===== src/rtl/gray_counter_arb_if.sv =====
// Two-client request/ack bundle plus the method-style handshake to the shared gray counter.
interface gray_counter_arb_if #(parameter int WIDTH = 10);
  logic             c0_inc_req, c0_dec_req, c0_load_req, c0_ack;
  logic             c1_inc_req, c1_dec_req, c1_load_req, c1_ack;
  logic [WIDTH-1:0] c0_load_val, c1_load_val;
  logic             cnt_increment__ENA, cnt_decrement__ENA, cnt_writeBin__ENA;
  logic             cnt_increment__RDY, cnt_decrement__RDY, cnt_writeBin__RDY;
  logic [WIDTH-1:0] cnt_writeBin_v, cnt_readBin;
  logic             sat, proto_err;

  modport slave (
    input  c0_inc_req, c0_dec_req, c0_load_req, c0_load_val,
    input  c1_inc_req, c1_dec_req, c1_load_req, c1_load_val,
    input  cnt_increment__RDY, cnt_decrement__RDY, cnt_writeBin__RDY, cnt_readBin,
    output c0_ack, c1_ack, sat, proto_err,
    output cnt_increment__ENA, cnt_decrement__ENA, cnt_writeBin__ENA, cnt_writeBin_v
  );

  modport master (
    output c0_inc_req, c0_dec_req, c0_load_req, c0_load_val,
    output c1_inc_req, c1_dec_req, c1_load_req, c1_load_val,
    output cnt_increment__RDY, cnt_decrement__RDY, cnt_writeBin__RDY, cnt_readBin,
    input  c0_ack, c1_ack, sat, proto_err,
    input  cnt_increment__ENA, cnt_decrement__ENA, cnt_writeBin__ENA, cnt_writeBin_v
  );
endinterface


===== src/rtl/gray_counter_arb.sv =====
// Two-client arbiter for a shared counter: loads beat inc/dec, opposite inc/dec cancel,
// ties go round-robin. One op is decided in IDLE and issued in ISSUE.
module gray_counter_arb #(
  parameter int WIDTH    = 10,
  parameter bit SATURATE = 1'b0
) (
  input logic               CLK,
  input logic               nRST,
  gray_counter_arb_if.slave bus
);
  typedef enum logic {IDLE, ISSUE} state_t;
  typedef enum logic [2:0] {OP_NONE, OP_INC, OP_DEC, OP_LOAD, OP_NET} op_t;

  state_t           state, state_nx;
  op_t              op_q, op_nx;
  logic [1:0]       grant_q, grant_nx;
  logic [WIDTH-1:0] lval_q, lval_nx;
  logic             rr_q, rr_nx, perr_q;

  logic [1:0]            inc, dec, ld, vld, bad, ack;
  logic [1:0][WIDTH-1:0] lval;
  logic                  done, inc_ena, dec_ena, wb_ena, sat_o, win;

  // A client being acked this cycle is already retiring, so its request is hidden
  assign inc  = {bus.c1_inc_req,  bus.c0_inc_req}  & ~ack;
  assign dec  = {bus.c1_dec_req,  bus.c0_dec_req}  & ~ack;
  assign ld   = {bus.c1_load_req, bus.c0_load_req} & ~ack;
  assign lval = {bus.c1_load_val, bus.c0_load_val};
  assign vld  = (inc ^ dec) & ~ld;
  assign bad  = inc & dec & ~ld;

  always_comb begin
    done    = 1'b0;
    inc_ena = 1'b0;
    dec_ena = 1'b0;
    wb_ena  = 1'b0;
    sat_o   = 1'b0;
    if (state == ISSUE && !nRST) begin
      case (op_q)
        OP_INC:
          if (SATURATE && (&bus.cnt_readBin)) begin
            done  = 1'b1;
            sat_o = 1'b1;
          end else begin
            inc_ena = bus.cnt_increment__RDY;
            done    = inc_ena;
          end
        OP_DEC:
          if (SATURATE && (bus.cnt_readBin == '0)) begin
            done  = 1'b1;
            sat_o = 1'b1;
          end else begin
            dec_ena = bus.cnt_decrement__RDY;
            done    = dec_ena;
          end
        OP_LOAD: begin
          wb_ena = bus.cnt_writeBin__RDY;
          done   = wb_ena;
        end
        OP_NET:  done = 1'b1;
        default: ;
      endcase
    end
  end

  assign ack = done ? grant_q : 2'b00;

  always_comb begin
    state_nx = state;
    op_nx    = op_q;
    grant_nx = grant_q;
    lval_nx  = lval_q;
    rr_nx    = rr_q;
    win      = 1'b0;
    case (state)
      IDLE: begin
        if (|ld) begin
          win      = (&ld) ? rr_q : ld[1];
          op_nx    = OP_LOAD;
          grant_nx = win ? 2'b10 : 2'b01;
          lval_nx  = lval[win];
          rr_nx    = ~win;
          state_nx = ISSUE;
        end else if ((&vld) && (inc[0] != inc[1])) begin
          op_nx    = OP_NET;
          grant_nx = 2'b11;
          state_nx = ISSUE;
        end else if (|vld) begin
          win      = (&vld) ? rr_q : vld[1];
          op_nx    = inc[win] ? OP_INC : OP_DEC;
          grant_nx = win ? 2'b10 : 2'b01;
          rr_nx    = ~win;
          state_nx = ISSUE;
        end
      end
      ISSUE:
        if (done) begin
          state_nx = IDLE;
          op_nx    = OP_NONE;
          grant_nx = 2'b00;
        end
      default: state_nx = IDLE;
    endcase
  end

  always_ff @(posedge CLK) begin
    if (nRST) begin
      state   <= IDLE;
      op_q    <= OP_NONE;
      grant_q <= 2'b00;
      lval_q  <= '0;
      rr_q    <= 1'b0;
      perr_q  <= 1'b0;
    end else begin
      state   <= state_nx;
      op_q    <= op_nx;
      grant_q <= grant_nx;
      lval_q  <= lval_nx;
      rr_q    <= rr_nx;
      if (|bad) perr_q <= 1'b1;
    end
  end

  assign bus.c0_ack             = ack[0];
  assign bus.c1_ack             = ack[1];
  assign bus.cnt_increment__ENA = inc_ena;
  assign bus.cnt_decrement__ENA = dec_ena;
  assign bus.cnt_writeBin__ENA  = wb_ena;
  assign bus.cnt_writeBin_v     = lval_q;
  assign bus.sat                = sat_o;
  assign bus.proto_err          = perr_q;
endmodule


===== src/flat_wrapper.sv =====
// flat-port wrapper written by rule: the top's interface ports become plain ports
module gray_counter_arb_flat 
#(
  parameter int WIDTH    = 10,
  parameter bit SATURATE = 1'b0
)
  (CLK, nRST, bus_c0_inc_req, bus_c0_dec_req, bus_c0_load_req, bus_c0_load_val, bus_c1_inc_req, bus_c1_dec_req, bus_c1_load_req, bus_c1_load_val, bus_cnt_increment__RDY, bus_cnt_decrement__RDY, bus_cnt_writeBin__RDY, bus_cnt_readBin, bus_c0_ack, bus_c1_ack, bus_sat, bus_proto_err, bus_cnt_increment__ENA, bus_cnt_decrement__ENA, bus_cnt_writeBin__ENA, bus_cnt_writeBin_v);
  gray_counter_arb_if #(.WIDTH(WIDTH)) bus_i ();
  input logic CLK;
  input logic nRST;
  input wire logic [$bits(bus_i.c0_inc_req)-1:0] bus_c0_inc_req;
  input wire logic [$bits(bus_i.c0_dec_req)-1:0] bus_c0_dec_req;
  input wire logic [$bits(bus_i.c0_load_req)-1:0] bus_c0_load_req;
  input wire logic [$bits(bus_i.c0_load_val)-1:0] bus_c0_load_val;
  input wire logic [$bits(bus_i.c1_inc_req)-1:0] bus_c1_inc_req;
  input wire logic [$bits(bus_i.c1_dec_req)-1:0] bus_c1_dec_req;
  input wire logic [$bits(bus_i.c1_load_req)-1:0] bus_c1_load_req;
  input wire logic [$bits(bus_i.c1_load_val)-1:0] bus_c1_load_val;
  input wire logic [$bits(bus_i.cnt_increment__RDY)-1:0] bus_cnt_increment__RDY;
  input wire logic [$bits(bus_i.cnt_decrement__RDY)-1:0] bus_cnt_decrement__RDY;
  input wire logic [$bits(bus_i.cnt_writeBin__RDY)-1:0] bus_cnt_writeBin__RDY;
  input wire logic [$bits(bus_i.cnt_readBin)-1:0] bus_cnt_readBin;
  output wire logic [$bits(bus_i.c0_ack)-1:0] bus_c0_ack;
  output wire logic [$bits(bus_i.c1_ack)-1:0] bus_c1_ack;
  output wire logic [$bits(bus_i.sat)-1:0] bus_sat;
  output wire logic [$bits(bus_i.proto_err)-1:0] bus_proto_err;
  output wire logic [$bits(bus_i.cnt_increment__ENA)-1:0] bus_cnt_increment__ENA;
  output wire logic [$bits(bus_i.cnt_decrement__ENA)-1:0] bus_cnt_decrement__ENA;
  output wire logic [$bits(bus_i.cnt_writeBin__ENA)-1:0] bus_cnt_writeBin__ENA;
  output wire logic [$bits(bus_i.cnt_writeBin_v)-1:0] bus_cnt_writeBin_v;
  assign bus_i.c0_inc_req = bus_c0_inc_req;
  assign bus_i.c0_dec_req = bus_c0_dec_req;
  assign bus_i.c0_load_req = bus_c0_load_req;
  assign bus_i.c0_load_val = bus_c0_load_val;
  assign bus_i.c1_inc_req = bus_c1_inc_req;
  assign bus_i.c1_dec_req = bus_c1_dec_req;
  assign bus_i.c1_load_req = bus_c1_load_req;
  assign bus_i.c1_load_val = bus_c1_load_val;
  assign bus_i.cnt_increment__RDY = bus_cnt_increment__RDY;
  assign bus_i.cnt_decrement__RDY = bus_cnt_decrement__RDY;
  assign bus_i.cnt_writeBin__RDY = bus_cnt_writeBin__RDY;
  assign bus_i.cnt_readBin = bus_cnt_readBin;
  assign bus_c0_ack = bus_i.c0_ack;
  assign bus_c1_ack = bus_i.c1_ack;
  assign bus_sat = bus_i.sat;
  assign bus_proto_err = bus_i.proto_err;
  assign bus_cnt_increment__ENA = bus_i.cnt_increment__ENA;
  assign bus_cnt_decrement__ENA = bus_i.cnt_decrement__ENA;
  assign bus_cnt_writeBin__ENA = bus_i.cnt_writeBin__ENA;
  assign bus_cnt_writeBin_v = bus_i.cnt_writeBin_v;
  gray_counter_arb #(.WIDTH(WIDTH), .SATURATE(SATURATE)) u_core (.CLK(CLK), .nRST(nRST), .bus(bus_i));
endmodule

===== config.mk =====
export PLATFORM = asap7
export DESIGN_NAME = gray_counter_arb_flat
export DESIGN_NICKNAME = d
export VERILOG_FILES = /design/src/rtl/gray_counter_arb_if.sv /design/src/rtl/gray_counter_arb.sv /design/src/flat_wrapper.sv
export SDC_FILE = /design/constraint.sdc
export NUM_CORES = 1
export LEC_CHECK = 0
export ABC_AREA = 1
export ABC_CLOCK_PERIOD_IN_PS = 320
export BUFFER_PORTS_ARGS = -buffer_cell BUFx4_ASAP7_75t_R
export CAP_MARGIN = 20
export CELL_PAD_IN_SITES_DETAIL_PLACEMENT = 2
export CELL_PAD_IN_SITES_GLOBAL_PLACEMENT = 2
export CORE_MARGIN = 0.75
export CORE_UTILIZATION = 32
export CORNER = BC
export CTS_BUF_LIST = BUFx8_ASAP7_75t_R BUFx16f_ASAP7_75t_R
export DETAILED_ROUTE_END_ITERATION = 8
export PLACE_DENSITY_LB_ADDON = 0.2
export RECOVER_POWER = 100
export SLEW_MARGIN = 30
export SYNTH_ARGS = -nofsm -noshare
export SYNTH_HDL_FRONTEND = slang
export SYNTH_SLANG_ARGS = --single-unit

===== constraint.sdc =====
# times in ps, capacitances in fF
create_clock -name CLK -period 320 [get_ports CLK]
set_input_delay 0 -clock CLK [delete_from_list [all_inputs] [get_ports CLK]]
set_output_delay 0 -clock CLK [all_outputs]
set_load 2 [all_outputs]

Word-level counts from Yosys, hierarchy flattened

Cells that the tools add are included.

Register bits after elaboration: 18
Latch bits: 0
RAM bits: 0
Bits in read-only memories: 0
Input bits: 41
Output and inout port bits: 17
Memories: 0

Add/sub/neg operators: 0
$mul: 0
Divide/modulo/power cells: 0
Order comparisons: 2
Equality and inequality tests: 8
Shift operators: 0
Multiplexer cells: 36
Bitwise operators: 12
Reduce and logical (&&, ||, !) cells: 12

Operators by type and width:

| cell                                                | count |
|---|---|
| 2-to-1 mux 10 bit                                   | 2 |
| 2-to-1 mux 1 bit                                    | 18 |
| 2-to-1 mux 2 bit                                    | 8 |
| AND 2 bit                                           | 6 |
| 2-to-1 mux 3 bit                                    | 4 |
| AND reduction 2 bit                                 | 4 |
| equality test 3 x 2 -> 1 bit, second input constant | 2 |
| one-hot mux 3 bit (2 select lines)                  | 1 |
| OR reduction 2 bit                                  | 3 |
| < comparator 1 x 2 -> 1 bit, second input constant  | 2 |
| != test 4 x 1 -> 1 bit, second input constant       | 1 |
| inverter 2 bit                                      | 2 |
| one-hot mux 1 bit (4 select lines)                  | 1 |
| one-hot mux 2 bit (2 select lines)                  | 1 |
| equality test 3 x 1 -> 1 bit, second input constant | 1 |
| equality test 3 bit, second input constant          | 1 |
| inverter 1 bit                                      | 3 |
| AND reduction 3 bit                                 | 1 |
| logical AND 1 bit                                   | 2 |
| != test 2 x 1 -> 1 bit, second input constant       | 1 |
| != test 2 bit, second input constant                | 1 |
| one-hot mux 1 bit (2 select lines)                  | 1 |
| nonzero test 2 bit                                  | 1 |
| XOR 2 bit                                           | 1 |
| 2 further kinds                                     | 2 |

Longest topological paths before layout

Word-level depth: 17
Gate-level depth with buffers: 12
Mapped depth without buffers: 11

Least setup slack after synthesis

No wires, ideal clock.

Path type: register to register
From: register u_core.op_q[1]
To: register u_core.rr_q
Library setup time: 14.3 ps
Data arrival time: 208.6 ps
Data required time: 305.7 ps
Slack: 97.0 ps
Cell stages (with the launch flop): 12
Buffers on the path: 0
Clock period less this slack: 223.0 ps
Cell sequence: DFFHQNx1 > INVx2 > NAND2x1 > INVx1 > OAI21x1 > AOI21x1 > AOI21x1 > NAND2x1 > AOI21x1 > NOR2x1 > NAND2x1 > AOI21x1

Longest elaborated chain between the ends: 14

Ends and longest elaborated chain:

| item                                              | RTL line                                                               | source |
|---|---|---|
| start: declaration                                | gray_counter_arb.sv:15                                                 | `op_t op_q, op_nx;` |
| start signal: assignment                          | gray_counter_arb.sv:116                                                | `op_q <= op_nx;` |
| equality test 3 bit, or another cell as far along | gray_counter_arb.sv:39                                                 | `case (op_q)` |
| one-hot mux 1 bit (4 select lines) *              | gray_counter_arb.sv:39                                                 |  |
| 2-to-1 mux 1 bit *                                | gray_counter_arb.sv:38                                                 | `if (state == ISSUE && !nRST) begin` |
| 2-to-1 mux 2 bit *                                | gray_counter_arb.sv:66                                                 | `assign ack = done ? grant_q : 2'b00;` |
| inverter 2 bit *                                  | gray_counter_arb.sv:25, gray_counter_arb.sv:26, gray_counter_arb.sv:27 |  |
| AND 2 bit (on tied branches)                      | gray_counter_arb.sv:25, gray_counter_arb.sv:26, gray_counter_arb.sv:27 |  |
| XOR 2 bit or inverter 2 bit (tied branches)       | gray_counter_arb.sv:29                                                 | `assign vld = (inc ^ dec) & ~ld;` |
| AND 2 bit                                         | gray_counter_arb.sv:29                                                 |  |
| AND reduction 2 bit                               | gray_counter_arb.sv:84, gray_counter_arb.sv:89                         |  |
| 2-to-1 mux 1 bit                                  | gray_counter_arb.sv:89                                                 | `win = (&vld) ? rr_q : vld[1];` |
| inverter 1 bit                                    | gray_counter_arb.sv:92                                                 | `rr_nx = ~win;` |
| 2-to-1 mux 1 bit                                  | gray_counter_arb.sv:88                                                 | `end else if (\|vld) begin` |
| 2-to-1 mux 1 bit                                  | gray_counter_arb.sv:84                                                 | `end else if ((&vld) && (inc[0] != inc[1])) begin` |
| 2-to-1 mux 1 bit                                  | gray_counter_arb.sv:77                                                 | `if (\|ld) begin` |
| end signal: assignment                            | gray_counter_arb.sv:119                                                | `rr_q <= rr_nx;` |
| end: declaration                                  | gray_counter_arb.sv:18                                                 | `logic rr_q, rr_nx, perr_q;` |

Mark *: on every way between the ends. The rest lies on a longest branch, timed or not. The select of a mux whose other input is x is not followed.
A chain may end at the register's enable or synchronous reset.

Final worst setup path

From: register u_core.op_q[1]
To: register u_core.lval_q[4], in the netlist u_core.bus.cnt_writeBin_v[4]

Longest elaborated chain between the ends: 10

Ends and longest elaborated chain:

| item                                                 | RTL line                | source |
|---|---|---|
| equality test 3 bit, or another cell as far along    | gray_counter_arb.sv:39  |  |
| one-hot mux 1 bit (4 select lines) *                 | gray_counter_arb.sv:39  |  |
| 2-to-1 mux 1 bit *                                   | gray_counter_arb.sv:38  |  |
| 2-to-1 mux 2 bit *                                   | gray_counter_arb.sv:66  |  |
| inverter 2 bit *                                     | gray_counter_arb.sv:27  | `assign ld = {bus.c1_load_req, bus.c0_load_req} & ~ack;` |
| AND 2 bit *                                          | gray_counter_arb.sv:27  |  |
| AND reduction 2 bit                                  | gray_counter_arb.sv:78  | `win = (&ld) ? rr_q : ld[1];` |
| 2-to-1 mux 1 bit                                     | gray_counter_arb.sv:78  |  |
| 2-to-1 mux 10 bit (implied by the code) (2 in a row) | gray_counter_arb.sv:81  | `lval_nx = lval[win];` |
| end signal: assignment                               | gray_counter_arb.sv:118 | `lval_q <= lval_nx;` |
| end: declaration                                     | gray_counter_arb.sv:17  | `logic [WIDTH-1:0] lval_q, lval_nx;` |

Marks and branches as above.

==> summary.txt <==
Final layout
  • Multi-input gate area in the final layout: between 10 and 15 um2
  • FF/Latch Area: between 5 and 6 um2
  • P&R area growth vs syn: 40.0%
  • Fraction of layout instances using a drive strength above 1: between 30% and 40%
  • Fillers: about 540
  • Fin area: about 30 um2
  • Fin nets: roughly 320
  • Final Non-Filler Cells: about 340
  • N_diodes: 0

Worst setup path
  • Worst R2R Start: u_core.op_q[1]
  • CP most frequent cell: AOI21x1
  • CP required: about 350 ps
  • Critical Path End Type: flop
  • WP depth: 11
  • R2R setup slack: around 32 ps
  • Crit path arrival time: 319 ps
  • Crit-path max cell delay: 50 ps
  • Critical path class: reg -> reg
  • Crit path cell chain: INVx1 -> NAND2x1 -> INVx1 -> OAI21x1 -> AOI21x1 -> AOI21x1 -> AOI21x1 -> BUFx2 -> OA21x2 -> AOI21x1 -> BUFx2
  • Buf/Inv on CP: 4
  • RR Endpoint: u_core.bus.cnt_writeBin_v[4]
  • Worst r2r path cells: 11
  • Setup crit start kind: flop
  • Slowest-stage cell, CP: DFFHQNx1
  • Crit path from: u_core.op_q[1]
  • Max FO, Critical Path: 11
  • CP top delay family: compound AO/OA/AOI/OAI gates

STA
  • Relative slew slack: 76.7%
  • Final period util: about nine tenths
  • Clock Skews: roughly 1.2 ps
  • Slew @ Worst Pin: ~74 ps
  • Sum of negative setup slack: 0 ps
  • Final min period: between 200 and 300 ps
  • RSZ-0062 raised after global routing: false
  • Fmax: roughly 3.5 GHz
  • Max-slew violation count: 0
  • Final hold vios: 0
  • Finish-stage setup viols: 0

Synth
  • Top cell type's share of synthesized area: 23.8%
  • Syn Inst Count: about 210
  • Synth area leaders: DFFHQNx1, AOI21x1, NAND2x1
  • Mapped Nets: ~250
  • Yosys top cell by area: DFFHQNx1
  • Post-synthesis sequential area ratio: between 20% and 30%
  • Yosys warning count: 1
  • Post-synth cell types: 21
  • Yosys reg bits: 18
  • Post-synthesis cell area: around 22 um2
  • Avg Cell Area, Syn: around 0.11 um2

Clock network
  • Worst-path clk slew: about 11 ps
  • Root Driver: BUFx8
  • Postcts setup bufs: 0
  • Later-pin clock latency in the skew report: 34 ps
  • CTS tree: built
  • Htree depth: 1
  • CTS Buf Count: 3
  • Clk sinks: 18
  • Number of gates resized after CTS: 0
  • Clock Tree Buf Depth: 2

Power and ir drop
  • Internal power: between 0.2 and 0.25 mW
  • VDD IR max: roughly 2700 uV
  • Gate power share: between 40% and 50%
  • Clock group share of total power: 22.5%
  • Leak: 17.8 nW
  • PD cells: around 12000 mW/mm2
  • Seq pwr share: about a third
  • Psw: 0.138 mW
  • Sw Ratio: approximately 36%

Detailed routing
  • Wire per inst: 1.48 um
  • Total wire length: just over 500 um
  • ANT nets after route: 0
  • Via total after detailed routing: approximately 1800
  • Initial DRC count: 17
  • Drt via density: 5.41
  • Residual DRC count: 0
  • Initial DRT Pass Iterations: 2

Floorplanning
  • Rows: 30
  • Die Span X: around 9.8 um
  • Die Height: approximately 9.8 um
  • Core area: 66.9 um2
  • Starting Density: 32.9%
  • Die area: 96.0 um2
  • # IOs: 58

Hold path
  • Worst min-delay path startpoint: nRST
  • WHS Endpoint: u_core.grant_q[0]
  • Hold Crit Depth: 3
  • Hold WC Path Type: in -> reg

Global route
  • Vias in the first global route: ~2000
  • Global-route usage over all layers: ~7.0%
  • First-pass GRT wire length: about 870 um
  • Grt ovf: 0
  • Largest net degree at the start of global routing: 18

Run
  • Max Cap Viol: 0

Placement
  • DP Area: about 28 um2
  • Port bufs: 46
  • Detailed placer's ending HPWL: 380 um
  • Dpl cells: between 300 and 400
  • Routability cong.: ~0.50

Status
  • Status: complete, no violations
-- placed cells by master, fill, tap and decap left out --
| cell type | instances |
|---|---|
| BUFx3 | 2 |
| INVx5 | 1 |
| AND2x2 | 1 |
| DFFHQNx1 | 18 |
| XOR2x2 | 2 |
| INVx2 | 2 |
| NAND3x1 | 5 |
| INVx1 | 41 |
| AND3x1 | 5 |
| BUFx8 | 4 |
| NAND2x1 | 32 |
| OR2x2 | 2 |
| OAI21x1 | 18 |
| OA21x2 | 10 |
| BUFx2 | 35 |
| TIELOx1 | 1 |
| AO21x1 | 11 |
| NAND2x2 | 3 |
| AOI21x1 | 29 |
| BUFx4 | 46 |
| NOR2x1 | 13 |
-- power groups by stage --
stage	Sequential [mW]	Clock [mW]	Combinational [mW]
global route	0.124	0.0894	0.184
global placement	0.125	0	0.161
finish	0.123	0.0860	0.174
detailed placement	0.125	0	0.162
floorplan	0.118	0	0.131
CTS	0.123	0.0871	0.176
-- sequential cells by signal, summed over array words and instances, names as in the netlist --
register	flops
u_core.bus.cnt_writeBin_v	10
u_core.op_q	3
u_core.grant_q	2
u_core.bus.proto_err	1
u_core.rr_q	1
u_core.state	1
-- cells by family after synthesis --
group                  Yosys count  share of synthesized area, %
AND/OR/NAND/NOR                 61                          26.7
flip-flops                      18                          23.8
other                            1                         0.199
AO/OA/AOI/OAI                   68                          33.9
buffers and inverters           55                          14.0
XOR/XNOR                         2                          1.46
-- cell type report --
class / count / area share [%]
clock buffer: 4 / 2.27
inverter: 44 / 6.52
multi-input combinational: 131 / 44.3
sequential: 18 / 17.0
tap: 60 / 5.67
tie: 1 / 0.142
timing repair buffer: 83 / 24.1
-- metal layers --
layer	wire length [um]	global-route usage (%)	up-vias
M7	0	0	-
M6	0	0	0
M5	17	1.88	0
M4	27	2.43	34
M3	266	15.3	67
M2	195	14.0	956
M1	-	-	787
-- what timing repair did --
item                       4_1_cts  5_1_grt
hold buffers                    33        0
hold endpoints to repair        14        0
setup endpoints to repair        0        0
-- worst max-delay path by stage --
stage | endpoint | slack [ps]
floorplan | u_core.rr_q | 97
global placement | u_core.grant_q[1] | 58
detailed placement | u_core.grant_q[1] | 57
CTS | u_core.bus.cnt_writeBin_v[8] | 53
global route | u_core.bus.cnt_writeBin_v[0] | 21
finish | u_core.bus.cnt_writeBin_v[4] | 32
-- synthesized netlist by cell type (all sizes together) --
| cell type | count |
|---|---|
| TIELO | 1 |
| DFFHQN | 18 |
| NAND2 | 35 |
| OAI21 | 18 |
| BUF | 11 |
| NAND3 | 5 |
| AND2 | 1 |
| AOI21 | 29 |
| NOR2 | 13 |
| AO21 | 11 |
| OA21 | 10 |
| XOR2 | 2 |
| AND3 | 5 |
| OR2 | 2 |
| INV | 44 |
-- worst register-to-register path: stages, from the launching register on --
cell	delay, ps
DFFHQNx1	50
INVx1	20
NAND2x1	13
INVx1	15
OAI21x1	13
AOI21x1	29
AOI21x1	19
AOI21x1	37
BUFx2	42
OA21x2	26
AOI21x1	7
BUFx2	14
-- through the flow --
stage                     total power, mW  util [%]  hold slack (ps)  setup WS (ps)
after floorplan                     0.250         -             4.95           97.0
after global placement              0.286      41.6             23.1           57.9
after detailed placement            0.287      41.6             23.4           56.7
after CTS                           0.387      46.3            0.329           52.8
after global routing                0.397      46.1             1.69           21.0
final                               0.383      46.1            0.646           32.1
No activity file was read; power rests on OpenSTA's default activity.
